[src/rtl/pool_window_sequencer.sv]
// 2x2 stride-2 max-pool sequencer: walks every window of a CHANNELS x IN_DIM x IN_DIM map,
// issues four single-cycle reads per window and writes the unsigned maximum to the flatten buffer.
module pool_window_sequencer #(
  parameter int BITWIDTH = 8,
  parameter int CHANNELS = 4,
  parameter int IN_DIM   = 16,
  localparam int RD_AW   = $clog2(CHANNELS * IN_DIM * IN_DIM),
  localparam int WR_AW   = $clog2(CHANNELS * IN_DIM * IN_DIM / 4)
) (
  input  logic                clk,
  input  logic                reset,
  input  logic                start,
  output logic                rd_en,
  output logic [RD_AW-1:0]    rd_addr,
  input  logic [BITWIDTH-1:0] rd_data,
  output logic                wr_en,
  output logic [WR_AW-1:0]    wr_addr,
  output logic [BITWIDTH-1:0] wr_data,
  output logic                busy,
  output logic                done
);

  // state | meaning
  // IDLE  | waiting for start (ignored while the done pulse is up)
  // RD0-3 | read window pixels (r,c) (r,c+1) (r+1,c) (r+1,c+1)
  // CMP   | fold last sample into max, register the write
  // FIN   | last write on the bus, done follows
  typedef enum logic [2:0] {
    S_IDLE = 3'd0,
    S_RD0  = 3'd1,
    S_RD1  = 3'd2,
    S_RD2  = 3'd3,
    S_RD3  = 3'd4,
    S_CMP  = 3'd5,
    S_FIN  = 3'd6
  } state_t;

  localparam int HALF_AW = $clog2(IN_DIM / 2);
  localparam logic [RD_AW-1:0] PC_MASK  = RD_AW'(IN_DIM / 2 - 1);
  localparam logic [RD_AW-1:0] ROW_STEP = RD_AW'(IN_DIM);
  localparam logic [WR_AW-1:0] LAST_WIN = {WR_AW{1'b1}};

  state_t              state_q, state_d;
  logic [WR_AW-1:0]    win_q, win_d;
  logic [BITWIDTH-1:0] acc_q, acc_d;
  logic                wr_en_q, wr_en_d;
  logic [WR_AW-1:0]    wr_addr_q, wr_addr_d;
  logic [BITWIDTH-1:0] wr_data_q, wr_data_d;
  logic                done_q, done_d;

  logic [RD_AW-1:0]    win_ext;
  logic [RD_AW-1:0]    base;
  logic [BITWIDTH-1:0] cmp_max;
  logic                last_win;

  // Window index is {c, pr, pc}; the base doubles pr and pc into row/column.
  assign win_ext  = RD_AW'(win_q);
  assign base     = ((win_ext >> HALF_AW) << (HALF_AW + 2)) | ((win_ext & PC_MASK) << 1);
  assign cmp_max  = (rd_data > acc_q) ? rd_data : acc_q;
  assign last_win = (win_q == LAST_WIN);

  always_ff @(posedge clk) begin
    if (reset) begin
      state_q   <= S_IDLE;
      win_q     <= '0;
      acc_q     <= '0;
      wr_en_q   <= 1'b0;
      wr_addr_q <= '0;
      wr_data_q <= '0;
      done_q    <= 1'b0;
    end else begin
      state_q   <= state_d;
      win_q     <= win_d;
      acc_q     <= acc_d;
      wr_en_q   <= wr_en_d;
      wr_addr_q <= wr_addr_d;
      wr_data_q <= wr_data_d;
      done_q    <= done_d;
    end
  end

  always_comb begin
    state_d   = state_q;
    win_d     = win_q;
    acc_d     = acc_q;
    wr_en_d   = 1'b0;
    wr_addr_d = wr_addr_q;
    wr_data_d = wr_data_q;
    done_d    = (state_q == S_FIN);
    unique case (state_q)
      S_IDLE: begin
        if (start && !done_q) begin
          state_d = S_RD0;
          win_d   = '0;
        end
      end
      S_RD0: state_d = S_RD1;
      // Read data lags rd_en by one cycle, so RD1 sees the RD0 sample.
      S_RD1: begin
        state_d = S_RD2;
        acc_d   = rd_data;
      end
      S_RD2: begin
        state_d = S_RD3;
        acc_d   = cmp_max;
      end
      S_RD3: begin
        state_d = S_CMP;
        acc_d   = cmp_max;
      end
      S_CMP: begin
        state_d   = last_win ? S_FIN : S_RD0;
        wr_en_d   = 1'b1;
        wr_addr_d = win_q;
        wr_data_d = cmp_max;
        win_d     = win_q + WR_AW'(1);
      end
      S_FIN:   state_d = S_IDLE;
      default: state_d = S_IDLE;
    endcase
  end

  always_comb begin
    rd_en   = 1'b0;
    rd_addr = '0;
    busy    = (state_q != S_IDLE);
    unique case (state_q)
      S_RD0: begin
        rd_en   = 1'b1;
        rd_addr = base;
      end
      S_RD1: begin
        rd_en   = 1'b1;
        rd_addr = base + RD_AW'(1);
      end
      S_RD2: begin
        rd_en   = 1'b1;
        rd_addr = base + ROW_STEP;
      end
      S_RD3: begin
        rd_en   = 1'b1;
        rd_addr = base + ROW_STEP + RD_AW'(1);
      end
      default: begin
        rd_en   = 1'b0;
        rd_addr = '0;
      end
    endcase
  end

  assign wr_en   = wr_en_q;
  assign wr_addr = wr_addr_q;
  assign wr_data = wr_data_q;
  assign done    = done_q;

endmodule

[config.mk]
export PLATFORM = ihp-sg13g2
export DESIGN_NAME = pool_window_sequencer
export DESIGN_NICKNAME = d
export VERILOG_FILES = /design/src/rtl/pool_window_sequencer.sv
export SDC_FILE = /design/constraint.sdc
export NUM_CORES = 1
export LEC_CHECK = 0
export ABC_AREA = 1
export BUFFER_PORTS_ARGS = -buffer_cell sg13g2_buf_2
export CAP_MARGIN = 20
export CORE_ASPECT_RATIO = 1.1
export CORE_UTILIZATION = 30
export CTS_CLUSTER_SIZE = 8
export DETAILED_ROUTE_END_ITERATION = 7
export PLACE_DENSITY_LB_ADDON = 0.05
export SKIP_LAST_GASP = 1
export SLEW_MARGIN = 25
export SYNTH_ARGS = -nofsm -noshare
export SYNTH_HDL_FRONTEND = slang
export SYNTH_SLANG_ARGS = --single-unit
[constraint.sdc]
create_clock -name clk -period 1.31 [get_ports clk]
set_input_delay 0.262 -clock clk [delete_from_list [all_inputs] [get_ports clk]]
set_output_delay 0.262 -clock clk [all_outputs]
set_load 0.005 [all_outputs]
[ihp-sg13g2_excerpts/config.mk]
# Excerpt of ihp-sg13g2/config.mk
# A value set with ?= is a default, which the design's own settings replace.
export DONT_USE_CELLS += \
sg13g2_lgcp_1 \
sg13g2_sighold \
sg13g2_slgcp_1 \
sg13g2_dfrbp_2
export MIN_ROUTING_LAYER    ?= Metal2
export MAX_ROUTING_LAYER    ?= Metal5
[ihp-sg13g2_excerpts/tech.lef]
# Excerpt of ihp-sg13g2/lef/sg13g2_tech.lef
LAYER Metal1
  TYPE ROUTING ;
  DIRECTION HORIZONTAL ;
  PITCH 0.42 ;
  WIDTH 0.16 ;
END Metal1
LAYER Metal2
  TYPE ROUTING ;
  DIRECTION VERTICAL ;
  PITCH 0.48 ;
  WIDTH 0.20 ;
END Metal2
LAYER Metal3
  TYPE ROUTING ;
  DIRECTION HORIZONTAL ;
  PITCH 0.42 ;
  WIDTH 0.20 ;
END Metal3
LAYER Metal4
  TYPE ROUTING ;
  DIRECTION VERTICAL ;
  PITCH 0.48 ;
  WIDTH 0.20 ;
END Metal4
LAYER Metal5
  TYPE ROUTING ;
  DIRECTION HORIZONTAL ;
  PITCH 0.42 ;
  WIDTH 0.20 ;
END Metal5
# Excerpt of ihp-sg13g2/lef/sg13g2_stdcell.lef
SITE CoreSite
  CLASS CORE ;
  SIZE 0.48 BY 3.78 ;
END CoreSite
[ihp-sg13g2_excerpts/setRC.tcl]
# Excerpt of ihp-sg13g2/setRC.tcl
# Resistance in kohm and capacitance in pF, per um of wire. Final timing uses extracted values instead.
set_layer_rc -layer Metal2 -resistance 2.53519E-03 -capacitance 1.69121E-04
set_layer_rc -layer Metal3 -resistance 1.54329E-03 -capacitance 1.82832E-04
set_layer_rc -layer Metal4 -resistance 6.31424E-04 -capacitance 1.66454E-04
set_layer_rc -layer Metal5 -resistance 6.84051E-04 -capacitance 8.57431E-05
set_wire_rc -signal -resistance 2.07259E-03 -capacitance 1.73072E-04
set_wire_rc -clock -resistance 2.48603E-03 -capacitance 1.44812E-04
[ihp-sg13g2_excerpts/cells.lib]
/* Parts of the Liberty data used for synthesis and timing (excerpt, values as in the source).
   Cells: for some kinds of gate, the type with the most instances after synthesis of run 1. It also
   covers part of the worst setup path after layout of run 1. Some of that path's arcs have their
   delay table, with only the index points near the path's slews and loads. The other tables are
   samples, cut to their first index points. Other cells, attributes and tables are omitted. */
/* ihp-sg13g2/lib/sg13g2_stdcell_typ_1p20V_25C.lib */
library (sg13g2_stdcell_typ_1p20V_25C) {
  delay_model : table_lookup;
  capacitive_load_unit (1,pf);
  leakage_power_unit : "1pW";
  time_unit : "1ns";
  voltage_unit : "1V";
  nom_temperature : 25;
  nom_voltage : 1.2;
  operating_conditions (sg13g2_stdcell_typ_1p20V_25C) {
    process : 1;
    temperature : 25;
    voltage : 1.2;
  }
  power_lut_template (POWER_7x7ds1) {
    variable_1 : input_transition_time;
    variable_2 : total_output_net_capacitance;
  }
  lu_table_template (TIMING_DELAY_7x7ds1) {
    variable_1 : input_net_transition;
    variable_2 : total_output_net_capacitance;
  }
  power_lut_template (passive_POWER_7x1ds1) {
    variable_1 : input_transition_time;
  }
  cell (sg13g2_a21oi_1) {
    area : 9.072;
    cell_leakage_power : 114.477;
    pin (Y) {
      direction : "output";
      function : "!((A1*A2)+B1)";
    }
    pin (A1) {
      direction : "input";
      capacitance : 0.00301392;
      rise_capacitance : 0.00298592;
      fall_capacitance : 0.00304192;
    }
    pin (A2) {
      direction : "input";
      capacitance : 0.00304949;
      rise_capacitance : 0.00309582;
      fall_capacitance : 0.00300316;
    }
    pin (B1) {
      direction : "input";
      capacitance : 0.00287829;
      rise_capacitance : 0.0029488;
      fall_capacitance : 0.00280779;
    }
  }
  cell (sg13g2_a21oi_2) {
    area : 14.5152;
    pin (Y) {
      direction : "output";
      function : "!((A1*A2)+B1)";
      timing () {
        related_pin : "A2";
        timing_sense : negative_unate;
        timing_type : combinational;
        cell_fall (TIMING_DELAY_7x7ds1) {
          index_1 ("0.0966, 0.174, 0.3294");
          index_2 ("0.001, 0.0468, 0.078");
          values ( \
            "0.0687005, 0.175312, 0.239961", \
            "0.0866366, 0.20758, 0.274904", \
            "0.11129, 0.26087, 0.336004" \
          );
        }
      }
    }
    pin (A1) {
      direction : "input";
      capacitance : 0.00581304;
      rise_capacitance : 0.00575811;
      fall_capacitance : 0.00586796;
    }
    pin (A2) {
      direction : "input";
      capacitance : 0.00608028;
      rise_capacitance : 0.00617136;
      fall_capacitance : 0.0059892;
    }
    pin (B1) {
      direction : "input";
      capacitance : 0.00564011;
      rise_capacitance : 0.00578165;
      fall_capacitance : 0.00549856;
    }
  }
  cell (sg13g2_buf_1) {
    area : 7.2576;
    pin (X) {
      direction : "output";
      function : "A";
      timing () {
        related_pin : "A";
        timing_sense : positive_unate;
        timing_type : combinational;
        cell_fall (TIMING_DELAY_7x7ds1) {
          index_1 ("0.0186, 0.0966, 0.174");
          index_2 ("0.001, 0.0234, 0.039");
          values ( \
            "0.0526983, 0.107891, 0.142774", \
            "0.0854813, 0.142136, 0.177085", \
            "0.105421, 0.163464, 0.198522" \
          );
        }
      }
    }
    pin (A) {
      direction : "input";
      capacitance : 0.00226339;
      rise_capacitance : 0.00229273;
      fall_capacitance : 0.00223405;
    }
  }
  cell (sg13g2_dfrbpq_1) {
    area : 48.9888;
    cell_leakage_power : 510.516;
    pin (Q) {
      direction : "output";
      function : "IQ";
    }
    pin (CLK) {
      direction : "input";
      capacitance : 0.00276968;
      rise_capacitance : 0.00296935;
      fall_capacitance : 0.00253673;
      internal_power () {
        rise_power (passive_POWER_7x1ds1) {
          index_1 ("0.0186, 0.0966");
          values ( \
            "0.0110468, 0.0106605" \
          );
        }
      }
    }
    pin (D) {
      direction : "input";
      capacitance : 0.00141962;
      rise_capacitance : 0.00140953;
      fall_capacitance : 0.00142972;
    }
    pin (RESET_B) {
      direction : "input";
      capacitance : 0.00508666;
      rise_capacitance : 0.00509659;
      fall_capacitance : 0.00507838;
    }
    ff (IQ,IQN) {
      clear : "RESET_B'";
      clocked_on : "CLK";
      next_state : "D";
    }
  }
  cell (sg13g2_dfrbpq_2) {
    area : 50.8032;
    pin (Q) {
      direction : "output";
      function : "IQ";
      timing () {
        related_pin : "CLK";
        timing_sense : non_unate;
        timing_type : rising_edge;
        cell_fall (TIMING_DELAY_7x7ds1) {
          index_1 ("0.0186, 0.0966, 0.174");
          index_2 ("0.001, 0.0468");
          values ( \
            "0.166796, 0.229169", \
            "0.204373, 0.266674", \
            "0.229688, 0.291984" \
          );
        }
      }
    }
    pin (CLK) {
      direction : "input";
      capacitance : 0.00277906;
      rise_capacitance : 0.00297907;
      fall_capacitance : 0.00254571;
    }
    pin (D) {
      direction : "input";
      capacitance : 0.00142328;
      rise_capacitance : 0.00141333;
      fall_capacitance : 0.00143324;
    }
    pin (RESET_B) {
      direction : "input";
      capacitance : 0.00513072;
      rise_capacitance : 0.00514108;
      fall_capacitance : 0.00512209;
    }
    ff (IQ,IQN) {
      clear : "RESET_B'";
      clocked_on : "CLK";
      next_state : "D";
    }
  }
  cell (sg13g2_inv_4) {
    area : 10.8864;
    pin (Y) {
      direction : "output";
      function : "!(A)";
      timing () {
        related_pin : "A";
        timing_sense : negative_unate;
        timing_type : combinational;
        cell_fall (TIMING_DELAY_7x7ds1) {
          index_1 ("0.0186, 0.0966");
          index_2 ("0.001, 0.0936");
          values ( \
            "0.0162646, 0.0721143", \
            "0.0319803, 0.117677" \
          );
        }
      }
    }
    pin (A) {
      direction : "input";
      capacitance : 0.0112211;
      rise_capacitance : 0.0114223;
      fall_capacitance : 0.0110198;
    }
  }
  cell (sg13g2_nand2_1) {
    area : 7.2576;
    cell_leakage_power : 81.2456;
    pin (Y) {
      direction : "output";
      function : "!(A*B)";
      internal_power () {
        related_pin : "B";
        rise_power (POWER_7x7ds1) {
          index_1 ("0.0186, 0.0966");
          index_2 ("0.001, 0.0234");
          values ( \
            "0.00191815, 0.00206323", \
            "0.00176814, 0.00192937" \
          );
        }
      }
    }
    pin (A) {
      direction : "input";
      capacitance : 0.00288593;
      rise_capacitance : 0.00292764;
      fall_capacitance : 0.00284422;
    }
    pin (B) {
      direction : "input";
      capacitance : 0.00297812;
      rise_capacitance : 0.00309603;
      fall_capacitance : 0.0028602;
    }
  }
  cell (sg13g2_nand2_2) {
    area : 10.8864;
    pin (Y) {
      direction : "output";
      function : "!(A*B)";
      timing () {
        related_pin : "B";
        timing_sense : negative_unate;
        timing_type : combinational;
        cell_rise (TIMING_DELAY_7x7ds1) {
          index_1 ("0.0186, 0.0966");
          index_2 ("0.001, 0.0468");
          values ( \
            "0.0246127, 0.0903247", \
            "0.0487727, 0.133504" \
          );
        }
      }
    }
    pin (A) {
      direction : "input";
      capacitance : 0.00559162;
      rise_capacitance : 0.00568422;
      fall_capacitance : 0.00549903;
    }
    pin (B) {
      direction : "input";
      capacitance : 0.00571313;
      rise_capacitance : 0.00595231;
      fall_capacitance : 0.00547395;
    }
  }
}
# After elaboration in Yosys (flattened, before gate mapping)
# Cells that the tools add are included.
totals:
  wordCells: 40
  input_bits: 11
  reg_bits: 37
op_classes:
  n_mux: 10
  eq_ne: 8
  order_cmp: 1
  add_sub_neg: 4
  reduce_logical: 9
  n_bitwise: 1
op_table:
  columns: ["cell", "n"]
  rows:
  - ["$pmux W10 S4", 1]
  - ["$pmux W8 S2", 2]
  - ["$add A10 B1 Y10 const B", 2]
  - ["$pmux W3 S6", 1]
  - ["$mux W8", 2]
  - ["$add A10 B5 Y10 const B", 1]
  - ["$or A10 B4 Y10", 1]
  - ["$eq A3 B3 Y1 const B", 3]
  - ["$add A8 B1 Y8 const B", 1]
  - ["$eq A8 B8 Y1 const B", 1]
  - ["$gt A8 B8 Y1", 1]
  - ["$eq A3 B2 Y1 const B", 2]
  - ["$mux W3", 2]
  - ["$reduce_bool A2 Y1", 2]
  - ["$reduce_or A4 Y1", 1]
  - ["$eq A3 B1 Y1 const B", 1]
  - ["$logic_not A3 Y1", 1]
  - ["$reduce_bool A3 Y1", 1]
  - ["$mux W1", 2]
  - ["$ne A2 B2 Y1 const B", 1]
  - ["$reduce_and A2 Y1", 1]
  - ["$reduce_or A2 Y1", 1]
  - ["$logic_and A1 B1 Y1", 1]
  - ["$logic_not A1 Y1", 1]

# Longest topological paths before layout
# Gate-level depths: netlist of run 1.
depth:
  ltp_word: 4
  ltp_mapped: 13
  mapped_depth_nobuf: 13

# Least setup slack after synthesis of run 1
# Ideal clock, no wire load.
synth_timing:
  kind: "input to register"
  start: "in rd_data[7]"
  end: "reg acc_q[0]"
  stages: 9
  path_slack_ns: 0.127
  path_buffers: 0
  t_arrival_ns: 1.058
  setup_ns: 0.124
  cell_sequence: "xnor2_1 nand3_1 nor2_2 nand3_1 nand2_2 nand2_1 nand3_1 nand2_1 a21oi_2"
synth_via:
  elab_chain_cells: 3
synth_lines:
  columns: ["element", "line_no", "source"]
  rows:
  - ["start: declaration", "15", "input logic [BITWIDTH-1:0] rd_data,"]
  - ["$gt A8 B8 Y1", "59", "assign cmp_max = (rd_data > acc_q) ? rd_data : acc_q;"]
  - ["$mux W8", "59", null]
  - ["$pmux W8 S2", "90", "unique case (state_q)"]
  - ["end signal: assignment", "66", "acc_q <= '0;"]
  - ["end signal: assignment", "74", "acc_q <= acc_d;"]
  - ["end: declaration", "45", "logic [BITWIDTH-1:0] acc_q, acc_d;"]
# Every way passes these cells.
# A chain may end at the register's enable or synchronous reset.

# Final worst setup path of run 1
layout_timing:
  start: "reg state_q[1]"
  end: "out rd_addr[8]"
layout_via:
  elab_chain_cells: 2
layout_lines:
  columns: ["element", "line_no", "source"]
  rows:
  - ["start: declaration", "43", "state_t state_q, state_d;"]
  - ["start signal: assignment", "72", "state_q <= state_d;"]
  - ["$eq A3 B3 Y1, or another cell as far along", "127", "unique case (state_q)"]
  - ["$pmux W10 S4 *", "127", null]
  - ["end: declaration", "14", "output logic [RD_AW-1:0] rd_addr,"]
# Every way passes the cells marked *; elsewhere a longest branch is shown, timed or not.

# Use of the excerpt's cells after synthesis of run 1
synth_cells_by_type:
  columns: ["cell_type", "n", "total_area_um2"]
  rows:
  - ["nand2_1", 49, 355.6]
  - ["dfrbpq_1", 37, 1812.6]
  - ["a21oi_1", 34, 308.4]
  - ["buf_1", 7, 50.8]
  - ["a21oi_2", 1, 14.5]
  - ["nand2_2", 1, 10.9]
  - ["types not in the excerpt (15)", 133, 1097.5]
  - ["all cells", 262, 3650.3]

# Cell delays on the worst setup path of the routed design of run 1
# Extracted parasitics: loads include the wires, and delays are computed at the effective capacitance, not at the whole load.
layout_launch:
  kind: "register to output"
  launch_clock_arrival_ns: 0.2233
layout_path_arcs:
  columns: ["cell_type", "arc", "edge_in_out", "wire_delay_in_ns", "in_slew_ns", "load_pF", "arc_delay_ns", "out_arrival_ns"]
  rows:
  - ["dfrbpq_2", "CLK->Q", "rise->fall", 0.0000, 0.0386, 0.0186, 0.2004, 0.4237]
  - ["buf_1", "A->X", "fall->fall", 0.0002, 0.0412, 0.0125, 0.0906, 0.5145]
  - ["nor2_1", "A->Y", "fall->rise", 0.0001, 0.0475, 0.0136, 0.1259, 0.6404]
  - ["a21oi_2", "A2->Y", "rise->fall", 0.0001, 0.1311, 0.0109, 0.1010, 0.7416]
  - ["nand2_2", "B->Y", "fall->rise", 0.0002, 0.0607, 0.0166, 0.0634, 0.8052]
  - ["inv_4", "A->Y", "rise->fall", 0.0001, 0.0520, 0.0577, 0.0637, 0.8690]
  - ["nor2_2", "B->Y", "fall->rise", 0.0018, 0.0568, 0.0043, 0.0520, 0.9228]
  - ["buf_2", "A->X", "rise->rise", 0.0000, 0.0420, 0.0124, 0.0848, 1.0076]
layout_capture:
  t_arrival_ns: 1.0078
  required_ns: 1.0480
  path_slack_ns: 0.0402

==> results of run 1 <==
[stage by stage]
stage	cells	util (%)	TNS (ns)	hold slack (ns)	power (uW)
floorplan	298	-	0	0.284	1890
global placement	360	37.7	-0.0151	0.291	2050
detailed placement	360	37.7	-0.0319	0.296	2050
CTS	375	39.3	0	0.260	2610
global route	378	40.0	-0.400	0.254	2750
finish	378	40.0	0	0.268	2610
[cells in the mapped netlist]
cell type,instances
nand2b_1,5
a21oi_2,1
nor2b_1,3
inv_2,2
a21oi_1,34
and2_1,5
nor3_1,6
dfrbpq_1,37
nor2_1,24
nand2_1,49
tiehi,1
a221oi_1,4
nand3_1,22
xor2_1,1
o21ai_1,19
inv_1,31
buf_1,7
a22oi_1,6
xnor2_1,2
nand2_2,1
nor2_2,2
[cell type report]
class | instances | area [um^2]
repair buffers | 75 | 662
flip-flops and latches | 37 | 1820
fillers | 797 | 7110
multi-input cells | 184 | 1660
tie cells | 37 | 269
inverters | 33 | 192
clock inverters | 3 | 16.3
clock buffers | 9 | 131
[report_power, final]
part,switching [uW],total (uW),internal [uW]
clock,269,528,258
sequential,28.1,1630,1600
combinational,281,448,167
total,578,2610,2030
[routing by layer]
layer	vias up	GRT usage [%]	routed length [um]
Metal5	-	0	0
Metal4	0	0	154
Metal3	23	8.27	3430
Metal2	858	14.2	4340
Metal1	1096	-	-
[worst paths after layout]
check	startpoint	to	slack, ns
setup / recovery	state_q[1]$_SDFFE_PP0P_	rd_addr[8]	0.04
hold reg to reg	wr_data[2]$_SDFFE_PP0P_	wr_data[2]$_SDFFE_PP0P_	0.30
hold / removal	rd_data[2]	acc_q[2]$_SDFFE_PP0P_	0.27
setup reg to reg	state_q[1]$_SDFFE_PP0P_	wr_data[0]$_SDFFE_PP0P_	0.12
[cell usage in the layout (no fill, tap or decap), types with 5 or more instances in the layout]
| cell | n |
|---|---|
| nand3_1 | 22 |
| tiehi | 37 |
| nand2_1 | 45 |
| dfrbpq_1 | 34 |
| buf_4 | 9 |
| nor2_1 | 14 |
| nor3_1 | 6 |
| a21oi_1 | 31 |
| nor2_2 | 12 |
| and2_1 | 5 |
| a22oi_1 | 6 |
| buf_1 | 26 |
| inv_1 | 31 |
| nand2b_1 | 5 |
| nand2_2 | 5 |
| o21ai_1 | 19 |
| buf_2 | 47 |
[critical path, stage by stage, from the launching register on]
cell and delay [ns]:
dfrbpq_2 0.20, buf_1 0.09, nor2_1 0.13, a21oi_2 0.10
nand2_2 0.06, inv_4 0.06, nor2_2 0.05, buf_2 0.08
[repair_timing]
action | CTS | global route
gates resized for setup | 7 | 20
setup buffers | 3 | 4
setup endpoints to repair | 8 | 18
cloned | 0 | 0
hold buffers | 0 | 0
pin swaps | 1 | 2
[flip-flops by register name (all words and copies together), names as in the netlist]
| signal | count |
|---|---|
| wr_addr | 8 |
| acc_q | 8 |
| win_q | 8 |
| done | 1 |
| wr_en | 1 |
| wr_data | 8 |
| state_q | 3 |
[cells by family after synthesis]
group           count (synthesis)
buf+inv                        40
flops                          37
simple gates                  117
other cells                     1
xor+xnor                        3
compound gates                 64
==> impl_metrics.env, run 1 <==
export IMPL_seq_area_frac_synth_pct=49.7
export IMPL_io_buffers=40
export IMPL_period_needed_ns=1.27
export IMPL_avgSynthCellArea_um2=13.9
export IMPL_antennaDiodeCount=0
export IMPL_synth_compound_area_share_pct=16.9
export IMPL_finalHoldViolations=0
export IMPL_synth_comb_area_leader="simple AND/OR/NAND/NOR gates"
export IMPL_finalCritPeriodShare_pct=96.9
export IMPL_cts_root_buf="buf_4"
export IMPL_synthCells=262
export IMPL_post_drt_via_cell_ratio=5.23
export IMPL_grt_max_degree=9
export IMPL_gp_congestion=0.471
export IMPL_cp_start_kind="register"
export IMPL_arrival_ns=1.01
export IMPL_relSlewSlack_pct=91.9
export IMPL_grt_usage_pct=5.42
export IMPL_required_ns=1.05
export IMPL_path_clk_slew_ns=0.04
export IMPL_drv_fanout=0
export IMPL_grt_pass1_wl_um=12600
export IMPL_timing_final_setup_violations=0
export IMPL_crit_type="reg2out"
export IMPL_synthDistinctLibCells=21
export IMPL_initial_core_util_pct=30.8
export IMPL_post_place_ws_ns=-0.00766
export IMPL_dr_pass1_iters=4
export IMPL_leakagePower_uw=0.455
export IMPL_area_growth_pct=30.2
export IMPL_nets=388
export IMPL_synth_area_leaders="dfrbpq_1 (50%), nand2_1 (9.7%), a21oi_1 (8.4%), nand3_1 (5.5%), nor2_1 (4.8%)"
export IMPL_fp_dieW_um=140
export IMPL_grt_pass1_vias=2070
export IMPL_critPathMaxFanout=8
export IMPL_drcViolationCount=0
export IMPL_wirelength_um=7920
export IMPL_power_density_mw_per_mm2=548
export IMPL_min_path_cells=3
export IMPL_rsz0062_at_grt="yes"
export IMPL_cts_buffers=9
export IMPL_antenna_found_initial=0
export IMPL_tap_cells=0
export IMPL_hpwlAfterDp_um=6310
export IMPL_die_area_mm2=0.0211
export IMPL_synthMuxAreaShare_pct=0
export IMPL_ff2ff_path_depth=8
export IMPL_ir_drop_mv=4.69
export IMPL_synth_simple_gate_area_share_pct=25.6
export IMPL_drv_cap=0
export IMPL_drive_gt1_share_pct=23.0
export IMPL_h_tree_depth=3
export IMPL_worst_pin_slew_ns=0.204
export IMPL_synth_xor_area_share_pct=1.19
export IMPL_dpl_instance_area_mm2=0.00447
export IMPL_max_freq_mhz=788
export IMPL_row_count=30
export IMPL_clk_latency_ns=0.23
export IMPL_overflow=0
export IMPL_status="completed"
export IMPL_design_area_mm2=0.00475
export IMPL_drt_iter0_drc=65
export IMPL_clock_sinks=37
export IMPL_wl_per_cell_um=21.0
export IMPL_clock_path_buffers=2
export IMPL_cp_end_kind="output pin"
export IMPL_ant_nets=0
export IMPL_synth_area_leader_cell="dfrbpq_1"
export IMPL_die_h_um=151
export IMPL_finClkSkew_ns=0.00408
export IMPL_vias=1977
export IMPL_yosysTopAreaCellShare_pct=49.7
export IMPL_core_mm2=0.0119
export IMPL_netlist_area_mm2=0.00365
export IMPL_cts_tree="built"
export IMPL_synth_warning_count=1
export IMPL_io_pins=41
export IMPL_fin_ws_ns=0.0402
export IMPL_min_path_type="in2reg"
export IMPL_yosys_register_bits=37
export IMPL_final_max_slew_viol_count=0
Note: power is estimated with default switching activity, not from simulation.
==> run 2: changes to the inputs <==
==> constraint.sdc (replaced) <==
create_clock -name clk -period 1.31 [get_ports clk]
set_input_delay 0.0655 -clock clk [delete_from_list [all_inputs] [get_ports clk]]
set_output_delay 0.0655 -clock clk [all_outputs]
set_load 0.005 [all_outputs]
==> impl_metrics.env, run 2 (synthesis results as in run 1) <==
export IMPL_finalHoldViolations=0
export IMPL_drcViolationCount=0
export IMPL_r2r_end="acc_q[3]$_SDFFE_PP0P_"
export IMPL_core_mm2=0.0119
export IMPL_h_tree_depth=3
export IMPL_relSlewSlack_pct=91.2
export IMPL_finClkSkew_ns=0.00453
export IMPL_die_h_um=151
export IMPL_clock_sinks=37
export IMPL_tap_cells=0
export IMPL_cts_buffers=9
export IMPL_period_needed_ns=1.22
export IMPL_grt_pass1_vias=2055
export IMPL_path_clk_slew_ns=0.04
export IMPL_r2r_start="acc_q[7]$_SDFFE_PP0P_"
export IMPL_arrival_ns=1.33
export IMPL_ir_drop_mv=3.62
export IMPL_worst_path_most_repeated_cell="nand3_1"
export IMPL_p_sw_uw=567
export IMPL_grt_max_degree=9
export IMPL_drt_iter0_drc=80
export IMPL_cp_start_kind="register"
export IMPL_dr_pass1_iters=4
export IMPL_clockPowerShare_pct=20.6
export IMPL_die_area_mm2=0.0211
export IMPL_rsz0062_at_grt="yes"
export IMPL_ff2ff_path_depth=10
export IMPL_nets=380
export IMPL_finalCritPeriodShare_pct=93.5
export IMPL_initial_core_util_pct=30.8
export IMPL_drv_cap=0
export IMPL_cts_root_buf="buf_4"
export IMPL_swShare_pct=21.9
export IMPL_p_comb_share_pct=16.3
export IMPL_cts_hold_buf=0
export IMPL_status="completed"
export IMPL_final_max_slew_viol_count=0
export IMPL_required_ns=1.41
export IMPL_grt_pass1_wl_um=12700
export IMPL_drive_gt1_share_pct=20.0
export IMPL_final_cell_mix="nand2_1 (44), buf_2 (43), tiehi (37)"
export IMPL_min_path_cells=2
export IMPL_design_area_mm2=0.00464
export IMPL_ant_nets=0
export IMPL_io_pins=41
export IMPL_cts_tree="built"
export IMPL_p_int_uw=2020
export IMPL_fp_dieW_um=140
export IMPL_worstHoldStart="reset"
export IMPL_wirelength_um=7860
export IMPL_critical_path_max_stage_delay_ns=0.20
export IMPL_overflow=0
export IMPL_max_freq_mhz=816
export IMPL_dpl_instance_area_mm2=0.00440
export IMPL_row_count=30
export IMPL_area_growth_pct=27.2
export IMPL_drv_fanout=0
export IMPL_cp_cell_sequence="xnor2_1 > nand3_1 > nor2_2 > nand3_1 > nand2_2 > buf_4 > nand2_1 > nand3_1 > nand2_1 > a21oi_1"
export IMPL_io_buffers=40
export IMPL_antenna_found_initial=0
export IMPL_antennaDiodeCount=0
export IMPL_worst_pin_slew_ns=0.220
export IMPL_leakagePower_uw=0.458
export IMPL_gp_congestion=0.462
export IMPL_hpwlAfterDp_um=6270
export IMPL_clk_latency_ns=0.23
export IMPL_power_frac_seq_pct=63.1
export IMPL_postLayoutCoreUtil_pct=39.1
export IMPL_vias=1966
export IMPL_whs_endpoint="wr_addr[0]$_SDFFE_PP0P_"
export IMPL_power_density_mw_per_mm2=557
export IMPL_clock_path_buffers=2
export IMPL_reg2reg_slack_ns=0.09
export IMPL_timing_final_setup_violations=0
export IMPL_crit_slowest_cell="dfrbpq_2"
export IMPL_cp_end_kind="register"
export IMPL_grt_usage_pct=5.52
export IMPL_crit_type="reg2reg"
export IMPL_final_common_cell="nand2_1"
export IMPL_setup_tns_ns=0
export IMPL_critPathMaxFanout=6
export IMPL_hold_slack_ns=0.0154
export IMPL_min_path_type="in2reg"
export IMPL_post_drt_via_cell_ratio=5.31
export IMPL_wl_per_cell_um=21.2
run 2: changes by cell type in the layout (fill, tap and decap cells not counted), sizes merged:
cell  change
buf       -8
run 2: final cells by class:
cell class	instances	area, um^2
clock inverter	3	16.3
timing repair buffer	67	588
fill	812	7220
tie	37	269
inverter	33	191
clock buffer	9	131
multi-input combinational	184	1630
sequential	37	1820
run 2: what timing repair did:
item                       CTS  global route
setup endpoints to repair    8            24
pin swaps                    0             4
setup buffers                0             5
resized for setup            4            14
run 2: stage by stage:
| step | std cells | total power, uW | setup slack (ns) |
|---|---|---|---|
| finish | 370 | 2590 | 0.0851 |
| global route | 370 | 2730 | -0.0138 |
| CTS | 365 | 2590 | 0.0148 |
| detailed placement | 353 | 2040 | 0.0503 |
| global placement | 353 | 2040 | 0.0522 |
| floorplan | 298 | 1890 | 0.169 |
run 2: how the worst max path moves through the flow:
stage / end / cells past startpoint / slack, ns / startpoint
2_1_floorplan: acc_q[0]$_SDFFE_PP0P_ / 9 / 0.17 / acc_q[7]$_SDFFE_PP0P_
4_1_cts: rd_addr[9] / 10 / 0.01 / state_q[1]$_SDFFE_PP0P_
3_3_place_gp: acc_q[6]$_SDFFE_PP0P_ / 10 / 0.05 / acc_q[7]$_SDFFE_PP0P_
5_1_grt: acc_q[6]$_SDFFE_PP0P_ / 12 / -0.01 / acc_q[2]$_SDFFE_PP0P_
3_5_place_dp: acc_q[6]$_SDFFE_PP0P_ / 10 / 0.05 / acc_q[7]$_SDFFE_PP0P_
6_report: acc_q[3]$_SDFFE_PP0P_ / 10 / 0.09 / acc_q[7]$_SDFFE_PP0P_
run 2: power groups by stage:
stage	Combinational (uW)	Sequential, uW	Clock (uW)
detailed placement	389	1650	0
finish	421	1630	533
CTS	397	1630	563
floorplan	256	1640	0
global placement	392	1650	0
global route	483	1640	611
run 2: worst max-delay path, delay by kind of cell, from the launching register on:
kind | cells | cell delay, ns
AND/OR/NAND/NOR | 7 | 0.61
flip-flops | 1 | 0.20
XOR/XNOR | 1 | 0.11
buffers and inverters | 1 | 0.11
AO/OA/AOI/OAI | 1 | 0.07
run 2: per-layer routing:
metal	global-route usage [%]	share of wire [%]	vias to the layer above	routed length [um]
Metal3	8.34	43	18	3390
Metal4	0	0.67	0	53
Metal1	-	-	1077	-
Metal5	0	0	-	0
Metal2	14.6	56	871	4420
==> run 3: changes to the inputs <==
--- a/config.mk
+++ b/config.mk
@@ -9,6 +9,7 @@
 export BUFFER_PORTS_ARGS = -buffer_cell sg13g2_buf_2
 export CAP_MARGIN = 20
 export CORE_ASPECT_RATIO = 1.1
+export CORE_MARGIN = 18
 export CORE_UTILIZATION = 30
 export CTS_CLUSTER_SIZE = 8
 export DETAILED_ROUTE_END_ITERATION = 7
@@ -18,3 +19,4 @@
 export SYNTH_ARGS = -nofsm -noshare
 export SYNTH_HDL_FRONTEND = slang
 export SYNTH_SLANG_ARGS = --single-unit
+export TNS_END_PERCENT = 50
==> impl_metrics.env, run 3 (synthesis results as in run 1) <==
export IMPL_grt_pass1_vias=2023
export IMPL_post_place_ws_ns=0.0181
export IMPL_period_needed_ns=1.19
export IMPL_drv_cap=0
export IMPL_reg2reg_slack_ns=0.12
export IMPL_finalCritPeriodShare_pct=91.1
export IMPL_wl_per_cell_um=21.3
export IMPL_relSlewSlack_pct=90.2
export IMPL_min_path_type="in2reg"
export IMPL_r2r_end="acc_q[3]$_SDFFE_PP0P_"
export IMPL_area_growth_pct=26.2
export IMPL_max_freq_mhz=838
export IMPL_clk_latency_ns=0.23
export IMPL_layout_area_seq_mm2=0.00182
export IMPL_dr_pass1_iters=4
export IMPL_power_density_mw_per_mm2=560
export IMPL_dpl_instance_area_mm2=0.00440
export IMPL_fp_dieW_um=141
export IMPL_grt_max_degree=9
export IMPL_required_ns=1.42
export IMPL_critPathMaxFanout=8
export IMPL_wirelength_um=7820
export IMPL_overflow=0
export IMPL_tap_cells=0
export IMPL_gp_congestion=0.467
export IMPL_multiInputGateArea_mm2=0.00162
export IMPL_cts_root_buf="buf_4"
export IMPL_hpwlAfterDp_um=6300
export IMPL_final_max_slew_viol_count=0
export IMPL_postLayoutCoreUtil_pct=38.8
export IMPL_antennaDiodeCount=0
export IMPL_worst_pin_slew_ns=0.245
export IMPL_critPathCapture="acc_q[3]$_SDFFE_PP0P_"
export IMPL_final_cell_mix="nand2_1 (45), buf_2 (42), tiehi (37)"
export IMPL_crit_type="reg2reg"
export IMPL_h_tree_depth=3
export IMPL_dpl_cell_count=353
export IMPL_drt_iter0_drc=94
export IMPL_initial_core_util_pct=30.8
export IMPL_nets=377
export IMPL_fillers=824
export IMPL_rsz0062_at_grt="yes"
export IMPL_drcViolationCount=0
export IMPL_row_count=30
export IMPL_drv_fanout=0
export IMPL_design_area_mm2=0.00461
export IMPL_io_pins=41
export IMPL_finClkSkew_ns=0.00428
export IMPL_drive_gt1_share_pct=19.3
export IMPL_arrival_ns=1.30
export IMPL_ir_drop_mv=4.08
export IMPL_timing_final_setup_violations=0
export IMPL_r2r_start="acc_q[7]$_SDFFE_PP0P_"
export IMPL_vias=1911
export IMPL_stdcell_count=367
export IMPL_finalHoldViolations=0
export IMPL_antenna_found_initial=0
export IMPL_path_clk_slew_ns=0.04
export IMPL_cp_end_kind="register"
export IMPL_cts_hold_buf=0
export IMPL_startpoint="acc_q[7]$_SDFFE_PP0P_"
export IMPL_leakagePower_uw=0.459
export IMPL_clock_path_buffers=2
export IMPL_cp_start_kind="register"
export IMPL_ant_nets=0
export IMPL_status="completed"
export IMPL_post_drt_via_cell_ratio=5.21
export IMPL_final_common_cell="nand2_1"
export IMPL_core_mm2=0.0119
export IMPL_grt_usage_pct=5.40
export IMPL_cts_buffers=9
export IMPL_fin_ws_ns=0.117
export IMPL_cts_tree="built"
export IMPL_grt_pass1_wl_um=12700
export IMPL_die_area_mm2=0.0214
export IMPL_io_buffers=40
export IMPL_clock_sinks=37
export IMPL_ff2ff_path_depth=10
export IMPL_die_h_um=152
export IMPL_finalPower_uw=2580
-- run 3: how the worst min path moves through the flow --
stage,startpoint,to,slack [ns],cells after the start
finish,reset,win_q[0]$_SDFFE_PP0P_,0.01,2
floorplan,rd_data[7],acc_q[7]$_SDFFE_PP0P_,0.18,2
global route,reset,win_q[0]$_SDFFE_PP0P_,0.002,2
detailed placement,reset,win_q[0]$_SDFFE_PP0P_,0.26,2
CTS,reset,win_q[0]$_SDFFE_PP0P_,0.004,2
global placement,reset,win_q[0]$_SDFFE_PP0P_,0.26,2
-- run 3: area by class of cell --
class                   count  share of cell area [%]
clock buffers               9                    2.84
clock inverters             3                   0.354
inverters                  33                    4.14
multi-input cells         184                    35.3
flip-flops and latches     37                    39.5
tie cells                  37                    5.83
repair buffers             64                    12.1
-- run 3: metrics by stage --
step / TNS, ns / hold WS, ns
after floorplan: 0 / 0.175
after global placement: 0 / 0.256
after detailed placement: 0 / 0.255
after CTS: 0 / 0.00391
after global routing: -0.0210 / 0.00216
final: 0 / 0.0114
-- run 3: what timing repair did --
item                                    in CTS  in global routing
endpoints found under the hold margin        0                  0
setup buffers                                0                  2
endpoints found under the setup margin       8                 22
gates resized for setup                      2                 13
pin swaps                                    0                  7
-- run 3: report_power, final --
group          switching [uW]  internal [uW]
clock                     281            259
sequential               25.5           1600
combinational             263            151
total                     570           2010
-- run 3: metal layers --
layer / vias up / track usage [%] / routed length, um
Metal1: 1072 / - / -
Metal2: 825 / 13.9 / 4410
Metal3: 14 / 8.29 / 3350
Metal4: 0 / 0 / 57
Metal5: - / 0 / 0
-- run 3: critical path, cell delays in order (launching register included) --
cell,delay [ns]
dfrbpq_2,0.20
xnor2_1,0.10
nand3_1,0.14
nor2_2,0.08
nand2_1,0.07
nand2_2,0.08
nand2_2,0.15
nand2_1,0.07
nand3_1,0.08
nand2_1,0.05
a21oi_1,0.06
